$ cat config.mk
export PLATFORM = ihp-sg13g2
export DESIGN_NAME = can_rx_crc_ctrl
export DESIGN_NICKNAME = d
export VERILOG_FILES = /design/src/rtl/can_pkg.sv /design/src/rtl/can_crc.sv /design/src/rtl/can_rx_crc_ctrl.sv
export SDC_FILE = /design/constraint.sdc
export NUM_CORES = 1
export LEC_CHECK = 0
export ABC_CLOCK_PERIOD_IN_PS = 1300
export BUFFER_PORTS_ARGS = -buffer_cell sg13g2_buf_2
export CAP_MARGIN = 20
export CELL_PAD_IN_SITES_DETAIL_PLACEMENT = 1
export CELL_PAD_IN_SITES_GLOBAL_PLACEMENT = 2
export CORE_UTILIZATION = 35
export DETAILED_ROUTE_END_ITERATION = 8
export PLACE_DENSITY_LB_ADDON = 0.2
export REMOVE_ABC_BUFFERS = 1
export SYNTH_ARGS = -nofsm -noshare
export SYNTH_HDL_FRONTEND = slang
export SYNTH_SLANG_ARGS = --single-unit
$ cat constraint.sdc
create_clock -name clk -period 1.3 [get_ports clk]
set_input_delay 0.13 -clock clk [delete_from_list [all_inputs] [get_ports clk]]
set_output_delay 0.13 -clock clk [all_outputs]
set_load 0.005 [all_outputs]
$ cat src/rtl/can_pkg.sv
// Shared constants, state encoding and the CRC-15 step function for the
// CAN 2.0A receive path.
package can_pkg;

    localparam int CAN_CRC_W           = 15;
    localparam int CAN_ID_W            = 11;
    localparam int CAN_DLC_W           = 4;
    localparam int CAN_MAX_DATA_BITS   = 64;
    localparam int CAN_IDLE_BITS_DEF   = 11;
    localparam int CAN_STUFF_LIMIT_DEF = 5;

    // x^15 + x^14 + x^10 + x^8 + x^7 + x^4 + x^3 + 1, leading term implied
    localparam logic [CAN_CRC_W-1:0] CAN_CRC_POLY = 15'h4599;

    typedef logic [2:0] can_state_t;

    localparam can_state_t ST_WAIT_IDLE = 3'd0;
    localparam can_state_t ST_IDLE      = 3'd1;
    localparam can_state_t ST_ARB       = 3'd2;
    localparam can_state_t ST_CTRL      = 3'd3;
    localparam can_state_t ST_DATA      = 3'd4;
    localparam can_state_t ST_CRC       = 3'd5;
    localparam can_state_t ST_DELIM     = 3'd6;

    // One serial CRC-15 step: shift in one message bit MSB first
    function automatic logic [CAN_CRC_W-1:0] can_crc_step(
        input logic [CAN_CRC_W-1:0] crc,
        input logic                 din
    );
        logic fb;
        fb = din ^ crc[CAN_CRC_W-1];
        can_crc_step = {crc[CAN_CRC_W-2:0], 1'b0} ^ (fb ? CAN_CRC_POLY : {CAN_CRC_W{1'b0}});
    endfunction

endpackage

$ cat src/rtl/can_crc.sv
// Serial CAN CRC-15 generator: one message bit per enabled cycle.
module can_crc
    import can_pkg::*;
(
    input  logic                 clk,
    input  logic                 rst_n,
    input  logic                 en,
    input  logic                 din,
    output logic [CAN_CRC_W-1:0] crc
);

    logic [CAN_CRC_W-1:0] crc_q;
    logic [CAN_CRC_W-1:0] crc_d;

    // Next remainder: advance by one bit when enabled, otherwise hold
    always_comb begin
        if (en) begin
            crc_d = can_crc_step(crc_q, din);
        end else begin
            crc_d = crc_q;
        end
    end

    // Remainder register, cleared whenever the frame sequencer is idle
    always_ff @(posedge clk or negedge rst_n) begin
        if (!rst_n) begin
            crc_q <= {CAN_CRC_W{1'b0}};
        end else begin
            crc_q <= crc_d;
        end
    end

    assign crc = crc_q;

endmodule

$ cat src/rtl/can_rx_crc_ctrl.sv
// CAN 2.0A receive frame sequencer: destuffs the sampled bit stream, tracks
// frame fields, feeds the CRC-covered bits to can_crc and checks the
// received CRC sequence against the computed one.
module can_rx_crc_ctrl
    import can_pkg::*;
#(
    parameter int unsigned IDLE_BITS   = CAN_IDLE_BITS_DEF,
    parameter int unsigned STUFF_LIMIT = CAN_STUFF_LIMIT_DEF
) (
    input  logic                 clk,
    input  logic                 rst,
    input  logic                 bit_strobe,
    input  logic                 rx_bit,
    output logic [CAN_ID_W-1:0]  rx_id,
    output logic                 rx_rtr,
    output logic [CAN_DLC_W-1:0] rx_dlc,
    output logic [CAN_CRC_W-1:0] crc_rx,
    output logic [CAN_CRC_W-1:0] crc_calc,
    output logic                 frame_done,
    output logic                 crc_ok,
    output logic                 crc_err,
    output logic                 stuff_err,
    output logic                 form_err,
    output logic                 busy
);

    localparam logic [3:0] IDLE_LAST = 4'(IDLE_BITS - 1);
    localparam logic [3:0] RUN_MAX   = 4'(STUFF_LIMIT);

    can_state_t           state_q,    state_d;
    logic [3:0]           idle_cnt_q, idle_cnt_d;
    logic [6:0]           bit_cnt_q,  bit_cnt_d;
    logic [6:0]           data_len_q, data_len_d;
    logic [3:0]           run_len_q,  run_len_d;
    logic                 run_lvl_q,  run_lvl_d;
    logic [CAN_ID_W-1:0]  id_q,       id_d;
    logic                 rtr_q,      rtr_d;
    logic [CAN_DLC_W-1:0] dlc_q,      dlc_d;
    logic [CAN_CRC_W-1:0] crc_rx_q,   crc_rx_d;
    logic                 crc_en_q,   crc_en_d;
    logic                 crc_din_q,  crc_din_d;
    logic                 done_q,     done_d;
    logic                 ok_q,       ok_d;
    logic                 cerr_q,     cerr_d;
    logic                 serr_q,     serr_d;
    logic                 ferr_q,     ferr_d;
    logic                 busy_q,     busy_d;

    logic [CAN_DLC_W-1:0] dlc_new_s;
    logic [6:0]           data_len_s;
    logic                 crc_match_s;
    logic                 crc_rst_n_s;

    // DLC as it will look once the current bit is shifted in; the data
    // length saturates at 8 bytes and is zero for remote frames
    assign dlc_new_s   = {dlc_q[CAN_DLC_W-2:0], rx_bit};
    assign data_len_s  = rtr_q        ? 7'd0 :
                         dlc_new_s[3] ? 7'(CAN_MAX_DATA_BITS) :
                                        {1'b0, dlc_new_s[2:0], 3'b000};
    assign crc_match_s = (crc_rx_q == crc_calc);
    assign crc_rst_n_s = ~(rst | (state_q == ST_WAIT_IDLE));

    // Frame sequencing, destuffing and field capture, one step per strobe
    always_comb begin
        state_d    = state_q;
        idle_cnt_d = idle_cnt_q;
        bit_cnt_d  = bit_cnt_q;
        data_len_d = data_len_q;
        run_len_d  = run_len_q;
        run_lvl_d  = run_lvl_q;
        id_d       = id_q;
        rtr_d      = rtr_q;
        dlc_d      = dlc_q;
        crc_rx_d   = crc_rx_q;
        crc_en_d   = 1'b0;
        crc_din_d  = 1'b0;
        done_d     = 1'b0;
        ok_d       = 1'b0;
        cerr_d     = 1'b0;
        serr_d     = 1'b0;
        ferr_d     = 1'b0;
        if (bit_strobe) begin
            case (state_q)
                ST_WAIT_IDLE: begin
                    if (!rx_bit) begin
                        idle_cnt_d = 4'd0;
                    end else if (idle_cnt_q == IDLE_LAST) begin
                        idle_cnt_d = 4'd0;
                        state_d    = ST_IDLE;
                    end else begin
                        idle_cnt_d = idle_cnt_q + 4'd1;
                    end
                end
                ST_IDLE: begin
                    if (!rx_bit) begin
                        state_d   = ST_ARB;
                        crc_en_d  = 1'b1;
                        crc_din_d = 1'b0;
                        run_len_d = 4'd1;
                        run_lvl_d = 1'b0;
                        bit_cnt_d = 7'd0;
                        crc_rx_d  = {CAN_CRC_W{1'b0}};
                    end else begin
                        state_d = ST_IDLE;
                    end
                end
                ST_ARB, ST_CTRL, ST_DATA, ST_CRC: begin
                    if (run_len_q == RUN_MAX) begin
                        // Stuff slot: must be the opposite level, then dropped
                        if (rx_bit == run_lvl_q) begin
                            serr_d     = 1'b1;
                            state_d    = ST_WAIT_IDLE;
                            idle_cnt_d = 4'd0;
                        end else begin
                            run_len_d = 4'd1;
                            run_lvl_d = rx_bit;
                        end
                    end else begin
                        run_lvl_d = rx_bit;
                        run_len_d = (rx_bit == run_lvl_q) ? (run_len_q + 4'd1) : 4'd1;
                        case (state_q)
                            ST_ARB: begin
                                crc_en_d  = 1'b1;
                                crc_din_d = rx_bit;
                                if (bit_cnt_q == 7'd11) begin
                                    rtr_d     = rx_bit;
                                    bit_cnt_d = 7'd0;
                                    state_d   = ST_CTRL;
                                end else begin
                                    id_d      = {id_q[CAN_ID_W-2:0], rx_bit};
                                    bit_cnt_d = bit_cnt_q + 7'd1;
                                end
                            end
                            ST_CTRL: begin
                                crc_en_d  = 1'b1;
                                crc_din_d = rx_bit;
                                if (bit_cnt_q == 7'd0) begin
                                    // Extended frames are not handled here
                                    if (rx_bit) begin
                                        ferr_d     = 1'b1;
                                        state_d    = ST_WAIT_IDLE;
                                        idle_cnt_d = 4'd0;
                                    end else begin
                                        bit_cnt_d = 7'd1;
                                    end
                                end else if (bit_cnt_q == 7'd1) begin
                                    bit_cnt_d = 7'd2;
                                end else begin
                                    dlc_d = dlc_new_s;
                                    if (bit_cnt_q == 7'd5) begin
                                        data_len_d = data_len_s;
                                        bit_cnt_d  = 7'd0;
                                        state_d    = (data_len_s == 7'd0) ? ST_CRC : ST_DATA;
                                    end else begin
                                        bit_cnt_d = bit_cnt_q + 7'd1;
                                    end
                                end
                            end
                            ST_DATA: begin
                                crc_en_d  = 1'b1;
                                crc_din_d = rx_bit;
                                if (bit_cnt_q == (data_len_q - 7'd1)) begin
                                    bit_cnt_d = 7'd0;
                                    state_d   = ST_CRC;
                                end else begin
                                    bit_cnt_d = bit_cnt_q + 7'd1;
                                end
                            end
                            ST_CRC: begin
                                crc_rx_d = {crc_rx_q[CAN_CRC_W-2:0], rx_bit};
                                if (bit_cnt_q == 7'd14) begin
                                    bit_cnt_d = 7'd0;
                                    state_d   = ST_DELIM;
                                end else begin
                                    bit_cnt_d = bit_cnt_q + 7'd1;
                                end
                            end
                            default: begin
                                state_d = ST_WAIT_IDLE;
                            end
                        endcase
                    end
                end
                ST_DELIM: begin
                    state_d    = ST_WAIT_IDLE;
                    idle_cnt_d = 4'd0;
                    if (rx_bit) begin
                        done_d = 1'b1;
                        ok_d   = crc_match_s;
                        cerr_d = ~crc_match_s;
                    end else begin
                        ferr_d = 1'b1;
                    end
                end
                default: begin
                    state_d    = ST_WAIT_IDLE;
                    idle_cnt_d = 4'd0;
                end
            endcase
        end else begin
            state_d = state_q;
        end
        busy_d = (state_d != ST_WAIT_IDLE) && (state_d != ST_IDLE);
    end

    // State, counters, captured fields and registered pulse outputs
    always_ff @(posedge clk or posedge rst) begin
        if (rst) begin
            state_q    <= ST_WAIT_IDLE;
            idle_cnt_q <= 4'd0;
            bit_cnt_q  <= 7'd0;
            data_len_q <= 7'd0;
            run_len_q  <= 4'd0;
            run_lvl_q  <= 1'b0;
            id_q       <= {CAN_ID_W{1'b0}};
            rtr_q      <= 1'b0;
            dlc_q      <= {CAN_DLC_W{1'b0}};
            crc_rx_q   <= {CAN_CRC_W{1'b0}};
            crc_en_q   <= 1'b0;
            crc_din_q  <= 1'b0;
            done_q     <= 1'b0;
            ok_q       <= 1'b0;
            cerr_q     <= 1'b0;
            serr_q     <= 1'b0;
            ferr_q     <= 1'b0;
            busy_q     <= 1'b0;
        end else begin
            state_q    <= state_d;
            idle_cnt_q <= idle_cnt_d;
            bit_cnt_q  <= bit_cnt_d;
            data_len_q <= data_len_d;
            run_len_q  <= run_len_d;
            run_lvl_q  <= run_lvl_d;
            id_q       <= id_d;
            rtr_q      <= rtr_d;
            dlc_q      <= dlc_d;
            crc_rx_q   <= crc_rx_d;
            crc_en_q   <= crc_en_d;
            crc_din_q  <= crc_din_d;
            done_q     <= done_d;
            ok_q       <= ok_d;
            cerr_q     <= cerr_d;
            serr_q     <= serr_d;
            ferr_q     <= ferr_d;
            busy_q     <= busy_d;
        end
    end

    can_crc u_can_crc (
        .clk   (clk),
        .rst_n (crc_rst_n_s),
        .en    (crc_en_q),
        .din   (crc_din_q),
        .crc   (crc_calc)
    );

    assign rx_id      = id_q;
    assign rx_rtr     = rtr_q;
    assign rx_dlc     = dlc_q;
    assign crc_rx     = crc_rx_q;
    assign frame_done = done_q;
    assign crc_ok     = ok_q;
    assign crc_err    = cerr_q;
    assign stuff_err  = serr_q;
    assign form_err   = ferr_q;
    assign busy       = busy_q;

endmodule

==> results_dict.tcl, run 1 <==
set metrics [dict create \
    worst_ep_arrival_time_ns 1.43 \
    clockRootBuffer "buf_8" \
    drc 0 \
    vias 3350 \
    drt_pass1_iterations 4 \
    post-route-min-period_ns 1.247 \
    cts.sinks 77 \
    cts_tree "built" \
    htree_levels 4 \
    ys.flop_type "dfrbpq_1" \
    p_per_area_nw_per_um2 1133 \
    drt_iter0_markers 148 \
    die_area_um2 32720 \
    synthMuxAreaShare_pct 8.526 \
    antenna_cells 0 \
    clock_path_buffers 2 \
    detail_route.wl_per_cell_um 28.49 \
    antenna_found_initial 0 \
    critPathKind "flop to flop" \
    area_delta_synth_final_pct 22.34 \
    hold_viol 0 \
    synth_comb_area_leader "simple AND/OR/NAND/NOR gates" \
    grt_pass1_wl_mm 24.70 \
    design_area_um2 9112 \
    initial_core_util_pct 35.65 \
    yosysWarnings 1 \
    wl_metal3_mm 7.274 \
    max_freq_mhz 802.2 \
    synth.distinct_cells 34 \
    gp_congestion 0.4835 \
    maxCapViolations 0 \
    clock_latency_ns 0.30 \
    synth_cells 421 \
    wl_metal2_mm 8.312 \
    core_area_um2 20890 \
    setup-violations-final 0 \
    synth.most_common_cell "dfrbpq_1" \
    drv_slew 0 \
    startpoint_type "flop" \
    drt_wl_total_mm 15.70 \
    stdcell_count 551 \
    io_buffers 55 \
    rsz0062_at_grt "true" \
    drv_fanout 1 \
    die_x_um 180.9 \
    yosys-top-cells-count "77 x dfrbpq_1, 51 x nand2_1, 41 x o21ai_1, 35 x mux2_1, 26 x nor2_1" \
    syn-cell-area_um2 7448 \
    synth_compound_area_share_pct 9.231 \
    status "finished, violations left" \
    grt_start_max_net_pins 17 \
    violations "max-fanout violations" \
    place_inst 521 \
    finalNetCount 554 \
    wl_metal4_um 110 \
    ys_seq_area_share_pct 50.65 \
    vdd_drop_max_mv 9.774 \
    cp_data_required_time_ns 1.48 \
    yosysTopAreaCell "dfrbpq_1" \
    hpwl_mm 12.12 \
    synth-simple-area-share_pct 21.32 \
    synthXorXnorAreaFrac_pct 5.262 \
    drive_above_1_share_pct 22.50 \
    end_kind "flop" \
    grt_usage_pct 6.593 \
    cts_buffers 17 \
    die_h_um 180.9 \
    hold_path_class "input pin to flop" \
    ios 56 \
    leakage_nw 745.5 \
    worst_pin_slew_ns 0.2497 \
    holdBufCountCts 0 \
    synthTopCellsByArea "dfrbpq_1 51%, mux2_1 8.5%, o21ai_1 5.0%" \
    gr-total-overflow 0 \
    skew_ns 0.01238 \
    finalCritPeriodShare_pct 95.89 \
    drt.antenna.violating_nets 0 \
    relSlewSlack_pct 90.04 \
    synth.ff_latch_count 77 \
    critical_path_peak_fanout 5 \
    vias_per_cell 6.080 \
    clkTransAtPathRegs_ns 0.03 \
    row_count 38 \
    grt_pass1_vias 3711 \
    syn_avg_cell_area_um2 17.69 \
    synth_top_area_share_pct 50.65 \
    placed_area_um2 8203 \
    tapCellCount 0 \
]
## state kept, by name, summed over array words and instances, names as in the netlist
name           cells
crc_ok             1
rx_dlc             4
rx_rtr             1
busy               1
rx_id             11
crc_din_q          1
crc_en_q           1
idle_cnt_q         4
u_can_crc.crc     15
run_len_q          4
data_len_q         4
crc_err            1
state_q            3
form_err           1
bit_cnt_q          7
crc_rx            15
frame_done         1
run_lvl_q          1
stuff_err          1
## stage by stage
| step | hold WS [ns] | worst slack (ns) | utilization, % | power, mW | setup TNS [ns] |
|---|---|---|---|---|---|
| after floorplan | 0.2156 | -0.3735 | - | 6.404 | -13.94 |
| after global placement | 0.2915 | -0.02615 | 39.27 | 7.545 | -0.05131 |
| after detailed placement | 0.2995 | -0.01906 | 39.27 | 7.628 | -0.03505 |
| after CTS | 0.1539 | 0.008778 | 43.01 | 10.31 | 0 |
| after global routing | 0.1657 | -0.05475 | 43.62 | 10.89 | -0.2415 |
| final | 0.1645 | 0.05343 | 43.62 | 10.32 | 0 |
## path summary, 6_finish.rpt
kind	start	endpoint	slack [ns]	depth (start not counted)
max	bit_cnt_q[6]	bit_cnt_q[1]	0.05	7
min	rx_bit	frame_done	0.16	4
max reg2reg	bit_cnt_q[6]	bit_cnt_q[1]	0.05	7
min reg2reg	run_len_q[3]	run_len_q[3]	0.30	2
max in group asynchronous	state_q[1]	u_can_crc.crc[14]	0.25	6
min in group asynchronous	rst	u_can_crc.crc[4]	0.22	3
## placed cells by master, fill, tap and decap left out, types with 2 or more instances in the layout
| cell type | synthesis | layout |
|---|---|---|
| a21o_1 | 7 | 7 |
| xor2_1 | 6 | 6 |
| mux2_1 | 35 | 35 |
| and2_1 | 16 | 15 |
| dfrbpq_2 | 0 | 6 |
| a21oi_1 | 15 | 14 |
| nand2_2 | 1 | 3 |
| or3_1 | 4 | 4 |
| nor2_2 | 0 | 3 |
| nand3_1 | 14 | 14 |
| a221oi_1 | 3 | 3 |
| nor4_2 | 4 | 4 |
| nor2b_1 | 6 | 5 |
| a21oi_2 | 1 | 2 |
| buf_4 | 5 | 5 |
| nand3b_1 | 4 | 4 |
| nand2b_1 | 8 | 7 |
| nand4_1 | 11 | 11 |
| nand2_1 | 51 | 49 |
| nor3_1 | 14 | 14 |
| o21ai_1 | 41 | 41 |
| buf_16 | 1 | 16 |
| nor4_1 | 6 | 6 |
| nor2_1 | 26 | 23 |
| or4_1 | 2 | 2 |
| or2_1 | 2 | 2 |
| buf_1 | 12 | 56 |
| a22oi_1 | 3 | 3 |
| xnor2_1 | 21 | 21 |
| buf_2 | 6 | 75 |
| nor2b_2 | 3 | 4 |
| nor3_2 | 2 | 2 |
| inv_1 | 11 | 14 |
| dfrbpq_1 | 77 | 71 |
## where the power goes
part           switching [mW]  total (mW)  internal (mW)
sequential              0.501        4.80           4.30
clock                   0.781        2.63           1.85
combinational            1.39        2.89           1.51
## logic make-up after synthesis
group | Yosys count
xor+xnor | 27
simple gates | 174
buf+inv | 38
flops | 77
compound gates | 70
mux | 35
## repair_timing
action                     in CTS  in global routing
resized for setup               1                 25
setup buffers                   2                  8
setup endpoints to repair       6                 39
pin swaps                       3                 21
## final cells by class
class                           count  area, um2
Sequential cell                    77       3783
Fill cell                        1422      11780
Clock inverter                      3      16.33
Multi-Input combinational cell    306       3337
Inverter                           12      67.13
Timing Repair Buffer              136       1159
Clock buffer                       17      749.3
## layer usage
| layer | up-vias | part of all wire, % | global-route usage, % |
|---|---|---|---|
| Metal5 | - | 0 | 0 |
| Metal4 | 0 | 0.70 | 0 |
| Metal3 | 20 | 46 | 11.10 |
| Metal2 | 1557 | 53 | 15.77 |
| Metal1 | 1773 | - | - |
## worst max-delay path, cell delays in order, from the launching register on
cell and delay, ns:
dfrbpq_2 0.20, nor3_2 0.18, nand4_1 0.14, buf_1 0.14
a221oi_1 0.17, buf_2 0.13, o21ai_1 0.06, a21o_1 0.12
No activity file was read; power rests on OpenSTA's default activity.
==> run 2: changes to the inputs <==
PLACE_DENSITY_LB_ADDON = 0.1   (was 0.2)
==> run 2 against run 1 <==
The run still ends with max-fanout violations unresolved; die area is the same; global-route usage is essentially flat; final area increased by 0.64%; sequential share of layout area fell by 0.20 points; core utilization grew 0.28 points; via count increased by 3.0%; routed wire length increased by 1.3%; final cell count grew 1.3%; critical path depth unchanged; non-clock buffer count is 7 higher; register-to-register slack about the same; combinational power down 1%; largest cell class unchanged.
==> results_dict.tcl, run 2 (synthesis gave the netlist of run 1 again) <==
set metrics [dict create \
    area_delta_synth_final_pct 23.12 \
    final_cell_mix "70 x buf_2, 68 x dfrbpq_1, 67 x buf_1" \
    violations "max-fanout violations" \
    cts_tree "built" \
    p_per_area_nw_per_um2 1124 \
    max_freq_mhz 801.8 \
    gp_congestion 0.4929 \
    antenna_found_initial 0 \
    reg2regPathDepth 7 \
    post-route-min-period_ns 1.247 \
    core_area_um2 20890 \
    setup-violations-final 0 \
    hpwl_mm 12.21 \
    status "finished, violations left" \
    final_common_cell "buf_2" \
    drt_wl_total_mm 15.90 \
    drt_iter0_markers 133 \
    antenna_cells 0 \
    die_area_um2 32720 \
    timing.rr.start "bit_cnt_q[6]" \
    gr-total-overflow 0 \
    leakage_nw 740.2 \
    hold_path_class "input pin to async pin" \
    skew_ns 0.004162 \
    tapCellCount 0 \
    total_power_mw 10.30 \
    drv_slew 0 \
    drv_fanout 1 \
    vias_per_cell 6.183 \
    vdd_drop_max_mv 15.11 \
    startpoint_type "flop" \
    htree_levels 4 \
    grt_pass1_vias 3671 \
    holdBufCountCts 0 \
    die_h_um 180.9 \
    critical_path_peak_fanout 7 \
    clockRootBuffer "buf_8" \
    maxCapViolations 0 \
    grt_start_max_net_pins 17 \
    rrSetupSlack_ns 0.05 \
    end_kind "flop" \
    pre_cts_slack_ns -0.05973 \
    io_buffers 55 \
    ios 56 \
    finalNetCount 561 \
    drc 0 \
    grt_pass1_wl_mm 24.86 \
    drt.antenna.violating_nets 0 \
    die_x_um 180.9 \
    drive_above_1_share_pct 21.33 \
    clkTransAtPathRegs_ns 0.03 \
    row_count 38 \
    initial_core_util_pct 35.65 \
    cts.sinks 77 \
    detail_route.wl_per_cell_um 28.50 \
    worst_slack_ns 0.05283 \
    vias 3450 \
    relSlewSlack_pct 84.98 \
    clock_path_buffers 2 \
    clock_latency_ns 0.29 \
    drt_pass1_iterations 4 \
    worst_pin_slew_ns 0.3767 \
    worstReg2RegEnd "idle_cnt_q[3]" \
    rsz0062_at_grt "true" \
    finalCritPeriodShare_pct 95.94 \
    worst_ep_arrival_time_ns 1.42 \
    grt_usage_pct 6.629 \
    cp_data_required_time_ns 1.47 \
    hold_viol 0 \
    cts_buffers 17 \
    critPathKind "flop to flop" \
]
run 2: changes by cell type in the layout (fill, tap and decap cells not counted), sizes merged:
cell | before | now
buf | 153 | 160
run 2: worst max path at each step:
stage                 start       endpoint  slack, ns
6_report       bit_cnt_q[6]  idle_cnt_q[3]       0.05
5_1_grt        bit_cnt_q[6]     state_q[0]      -0.04
4_1_cts        bit_cnt_q[6]  idle_cnt_q[3]      0.001
3_5_place_dp   bit_cnt_q[6]  idle_cnt_q[3]      -0.06
3_3_place_gp         rx_bit  idle_cnt_q[3]     -0.008
2_1_floorplan  run_len_q[0]      crc_rx[0]      -0.37
run 2: worst max-delay path, cell delays in order, from the launching register on:
cell	delay [ns]
dfrbpq_2	0.20
or3_1	0.18
nor4_2	0.17
nand4_1	0.18
a21oi_2	0.11
buf_8	0.10
nand4_1	0.12
nand4_1	0.06
run 2: report_power, final:
part	internal, mW	switching (mW)	total (mW)
Clock	1.85	0.779	2.62
Sequential	4.31	0.516	4.82
Combinational	1.51	1.34	2.85
run 2: layer usage:
metal / wire [um] / share of wire [%] / track usage (%) / vias up
Metal4: 122 / 0.77 / 0 / 0
Metal2: 8481 / 53 / 15.83 / 1631
Metal1: - / - / - / 1796
Metal5: 0 / 0 / 0 / -
Metal3: 7301 / 46 / 11.17 / 23
run 2: area by class of cell:
class	instances	area, um2
inverter	12	67.13
clock inverter	3	16.33
sequential	77	3788
timing repair buffer	143	1227
multi-input combinational	306	3322
fill	1430	11720
clock buffer	17	749.3
run 2: per-stage QoR:
step / setup TNS, ns / instances / utilization, % / area, um2 / hold slack (ns)
final: 0 / 558 / 43.89 / 9170 / 0.1955
after global routing: -0.1574 / 558 / 43.89 / 9170 / 0.1928
after CTS: 0 / 546 / 43.20 / 9025 / 0.1802
after detailed placement: -0.2450 / 522 / 39.31 / 8212 / 0.3027
after global placement: -0.007957 / 522 / 39.31 / 8212 / 0.2919
after floorplan: -13.94 / 395 / - / 7141 / 0.2156
run 2: what timing repair did:
item | in CTS | in global routing
resized for setup | 0 | 24
setup buffers | 4 | 12
pin swaps | 5 | 18
setup endpoints to repair | 9 | 47
==> run 3: changes to the inputs <==
ABC_AREA = 1   (was not set)
CORE_UTILIZATION = 34   (was 35)
CTS_CLUSTER_DIAMETER = 120   (was not set)
==> run 3 against run 2 <==
The run still ends with max-fanout violations unresolved; non-clock buffer count decreased by 22; critical path type unchanged; clock power about the same; first-iteration DRC count rose by 11%; critical endpoint is now idle_cnt_q[0]; area after synthesis shrank 1.7%; largest power group unchanged; synthesized cell count rose by 13%; clock skew about the same; die area rose by 0.96%; sequential share of layout area is 0.68 points higher; sequential power is 12% lower; total power down 16%; largest cell class unchanged; register-to-register slack better by 0.02 ns; count of clock-buffer cells in the layout unchanged.
==> results_dict.tcl, run 3 <==
set metrics [dict create \
    status "finished, violations left" \
    synth.most_common_cell "dfrbpq_1" \
    critical_path.max_stage_delay_ns 0.22 \
    yosysWarnings 1 \
    worstReg2RegEnd "idle_cnt_q[0]" \
    design_area_um2 8990 \
    min_to "state_q[0]" \
    cts_buffers 17 \
    fin_hold_ws_ns 0.08208 \
    post-route-min-period_ns 1.222 \
    cts_tree "built" \
    clock_path_buffers 2 \
    end_kind "flop" \
    io_buffers 55 \
    hold_path_class "input pin to flop" \
    nFillCells 1494 \
    max_freq_mhz 818.0 \
    setup-violations-final 0 \
    drt_wl_total_mm 15.72 \
    die_h_um 181.7 \
    tapCellCount 0 \
    finalCritPeriodShare_pct 94.03 \
    grt_pass1_vias 3654 \
    critPathKind "flop to flop" \
    timing.rr.start "state_q[2]" \
    rsz0062_at_grt "true" \
    die_area_um2 33030 \
    clkTransAtPathRegs_ns 0.03 \
    synth.ff_latch_count 77 \
    crit_family "buffers and inverters" \
    drive_above_1_share_pct 17.33 \
    violations "max-fanout violations" \
    vias 3458 \
    critical_path_peak_fanout 8 \
    synth.distinct_cells 28 \
    final_common_cell "dfrbpq_1" \
    rrSetupSlack_ns 0.08 \
    vdd_drop_max_mv 15.48 \
    min_path_cells 3 \
    leakage_nw 748.4 \
    drc 0 \
    grt_pass1_wl_mm 24.83 \
    drt_iter0_markers 147 \
    multiInputGateArea_um2 3039 \
    yosys-top-cells-count "77 x dfrbpq_1, 74 x nand2_1, 63 x inv_1, 51 x nor2_1, 43 x o21ai_1" \
    drt_pass1_iterations 4 \
    syn-cell-area_um2 7321 \
    htree_levels 4 \
    reg2regPathDepth 8 \
    finalNetCount 603 \
    drv_fanout 1 \
    skew_ns 0.004241 \
    regArea_um2 3776 \
    gp_congestion 0.4736 \
    path_buf_inv 3 \
    relSlewSlack_pct 89.05 \
    final_cell_mix "75 x dfrbpq_1, 71 x nand2_1, 64 x inv_1" \
    gr-total-overflow 0 \
    ys.flop_type "dfrbpq_1" \
    vias_per_cell 5.763 \
    p_per_area_nw_per_um2 963.7 \
    syn_avg_cell_area_um2 15.38 \
    hpwl_mm 12.40 \
    drv_slew 0 \
    synth_cells 476 \
    clock_latency_ns 0.30 \
    cts.sinks 77 \
    drt.antenna.violating_nets 0 \
    detail_route.wl_per_cell_um 26.20 \
    synthTopCellsByArea "dfrbpq_1 52%, nand2_1 7.3%, o21ai_1 5.3%" \
    maxCapViolations 0 \
    grt_usage_pct 6.702 \
    ys_seq_area_share_pct 51.52 \
    worst_pin_slew_ns 0.2746 \
    path_cells "xnor2_1 -> buf_1 -> buf_1 -> buf_1 -> nor2_1 -> o21ai_1 -> nand2_2 -> o21ai_1" \
    core_area_um2 21030 \
    antenna_found_initial 0 \
    yosysTopAreaCell "dfrbpq_1" \
    grt_start_max_net_pins 17 \
    worstHoldStart "bit_strobe" \
    placed_area_um2 8087 \
    hold_viol 0 \
    initial_core_util_pct 34.81 \
    ios 56 \
    area_delta_synth_final_pct 22.80 \
    die_x_um 181.7 \
    antenna_cells 0 \
    cpMaxStageDelayCell "dfrbpq_2" \
    synth_top_area_share_pct 51.52 \
    row_count 38 \
    cp_data_required_time_ns 1.47 \
    startpoint_type "flop" \
    worst_ep_arrival_time_ns 1.39 \
    final.setup.tns_ns 0 \
    cp_common_cell "buf_1" \
    clockRootBuffer "buf_8" \
]
-- run 3: logic make-up after synthesis --
group	count (synthesis)	share of synthesized area (%)
buffers and inverters	82	7.460
muxes	14	3.470
DFF	77	51.52
AOI/OAI and AO/OA	74	9.491
xor gates and xnor gates	29	5.750
and+or+nand+nor	200	22.31
-- run 3: area by class of cell --
type / instances / share of cell area, %
inverter: 65 / 4.016
sequential: 77 / 42.00
clock buffer: 17 / 8.335
multi-input combinational: 317 / 33.80
timing repair buffer: 121 / 11.66
clock inverter: 3 / 0.1816
-- run 3: stage by stage --
step           power, mW  utilization (%)  setup WS [ns]  std cells
2_1_floorplan      5.177                -        -0.1786        459
3_3_place_gp       5.988            38.46        0.04642        569
3_5_place_dp       6.043            38.46       -0.01963        569
4_1_cts            8.724            42.22      0.0001819        592
5_1_grt            9.111            42.75       -0.03189        600
6_report           8.664            42.75        0.07755        600
-- run 3: power breakdown --
group	switching (mW)	internal, mW	total, mW
combinational	0.950	0.806	1.76
clock	0.800	1.85	2.65
sequential	0.351	3.91	4.26
total	2.10	6.56	8.66
-- run 3: worst max-delay path by stage --
stage | from | slack, ns | endpoint | cells past startpoint
after floorplan | state_q[2] | -0.18 | crc_rx[0] | 4
after global placement | state_q[2] | 0.05 | data_len_q[6] | 9
after detailed placement | state_q[2] | -0.02 | run_len_q[3] | 8
after CTS | state_q[1] | 0.0002 | bit_cnt_q[3] | 8
after global routing | run_len_q[0] | -0.03 | data_len_q[6] | 9
final | state_q[2] | 0.08 | idle_cnt_q[0] | 8
-- run 3: what timing repair did --
item,CTS,global route
pin swaps,1,8
setup endpoints to repair,6,37
hold buffers,0,0
setup buffers,3,9
resized for setup,1,12
-- run 3: worst register-to-register path: cells and delay by family, from the launching register on --
family / cells / stage delay [ns]
AOI/OAI and AO/OA: 2 / 0.19
xor gates and xnor gates: 1 / 0.17
buffers and inverters: 3 / 0.29
DFF: 1 / 0.22
and+or+nand+nor: 2 / 0.23
-- run 3: metal layers --
metal   wire length (um)  track usage (%)
Metal3              7288            10.94
Metal4               206                0
Metal2              8210            16.45
Metal5                12                0
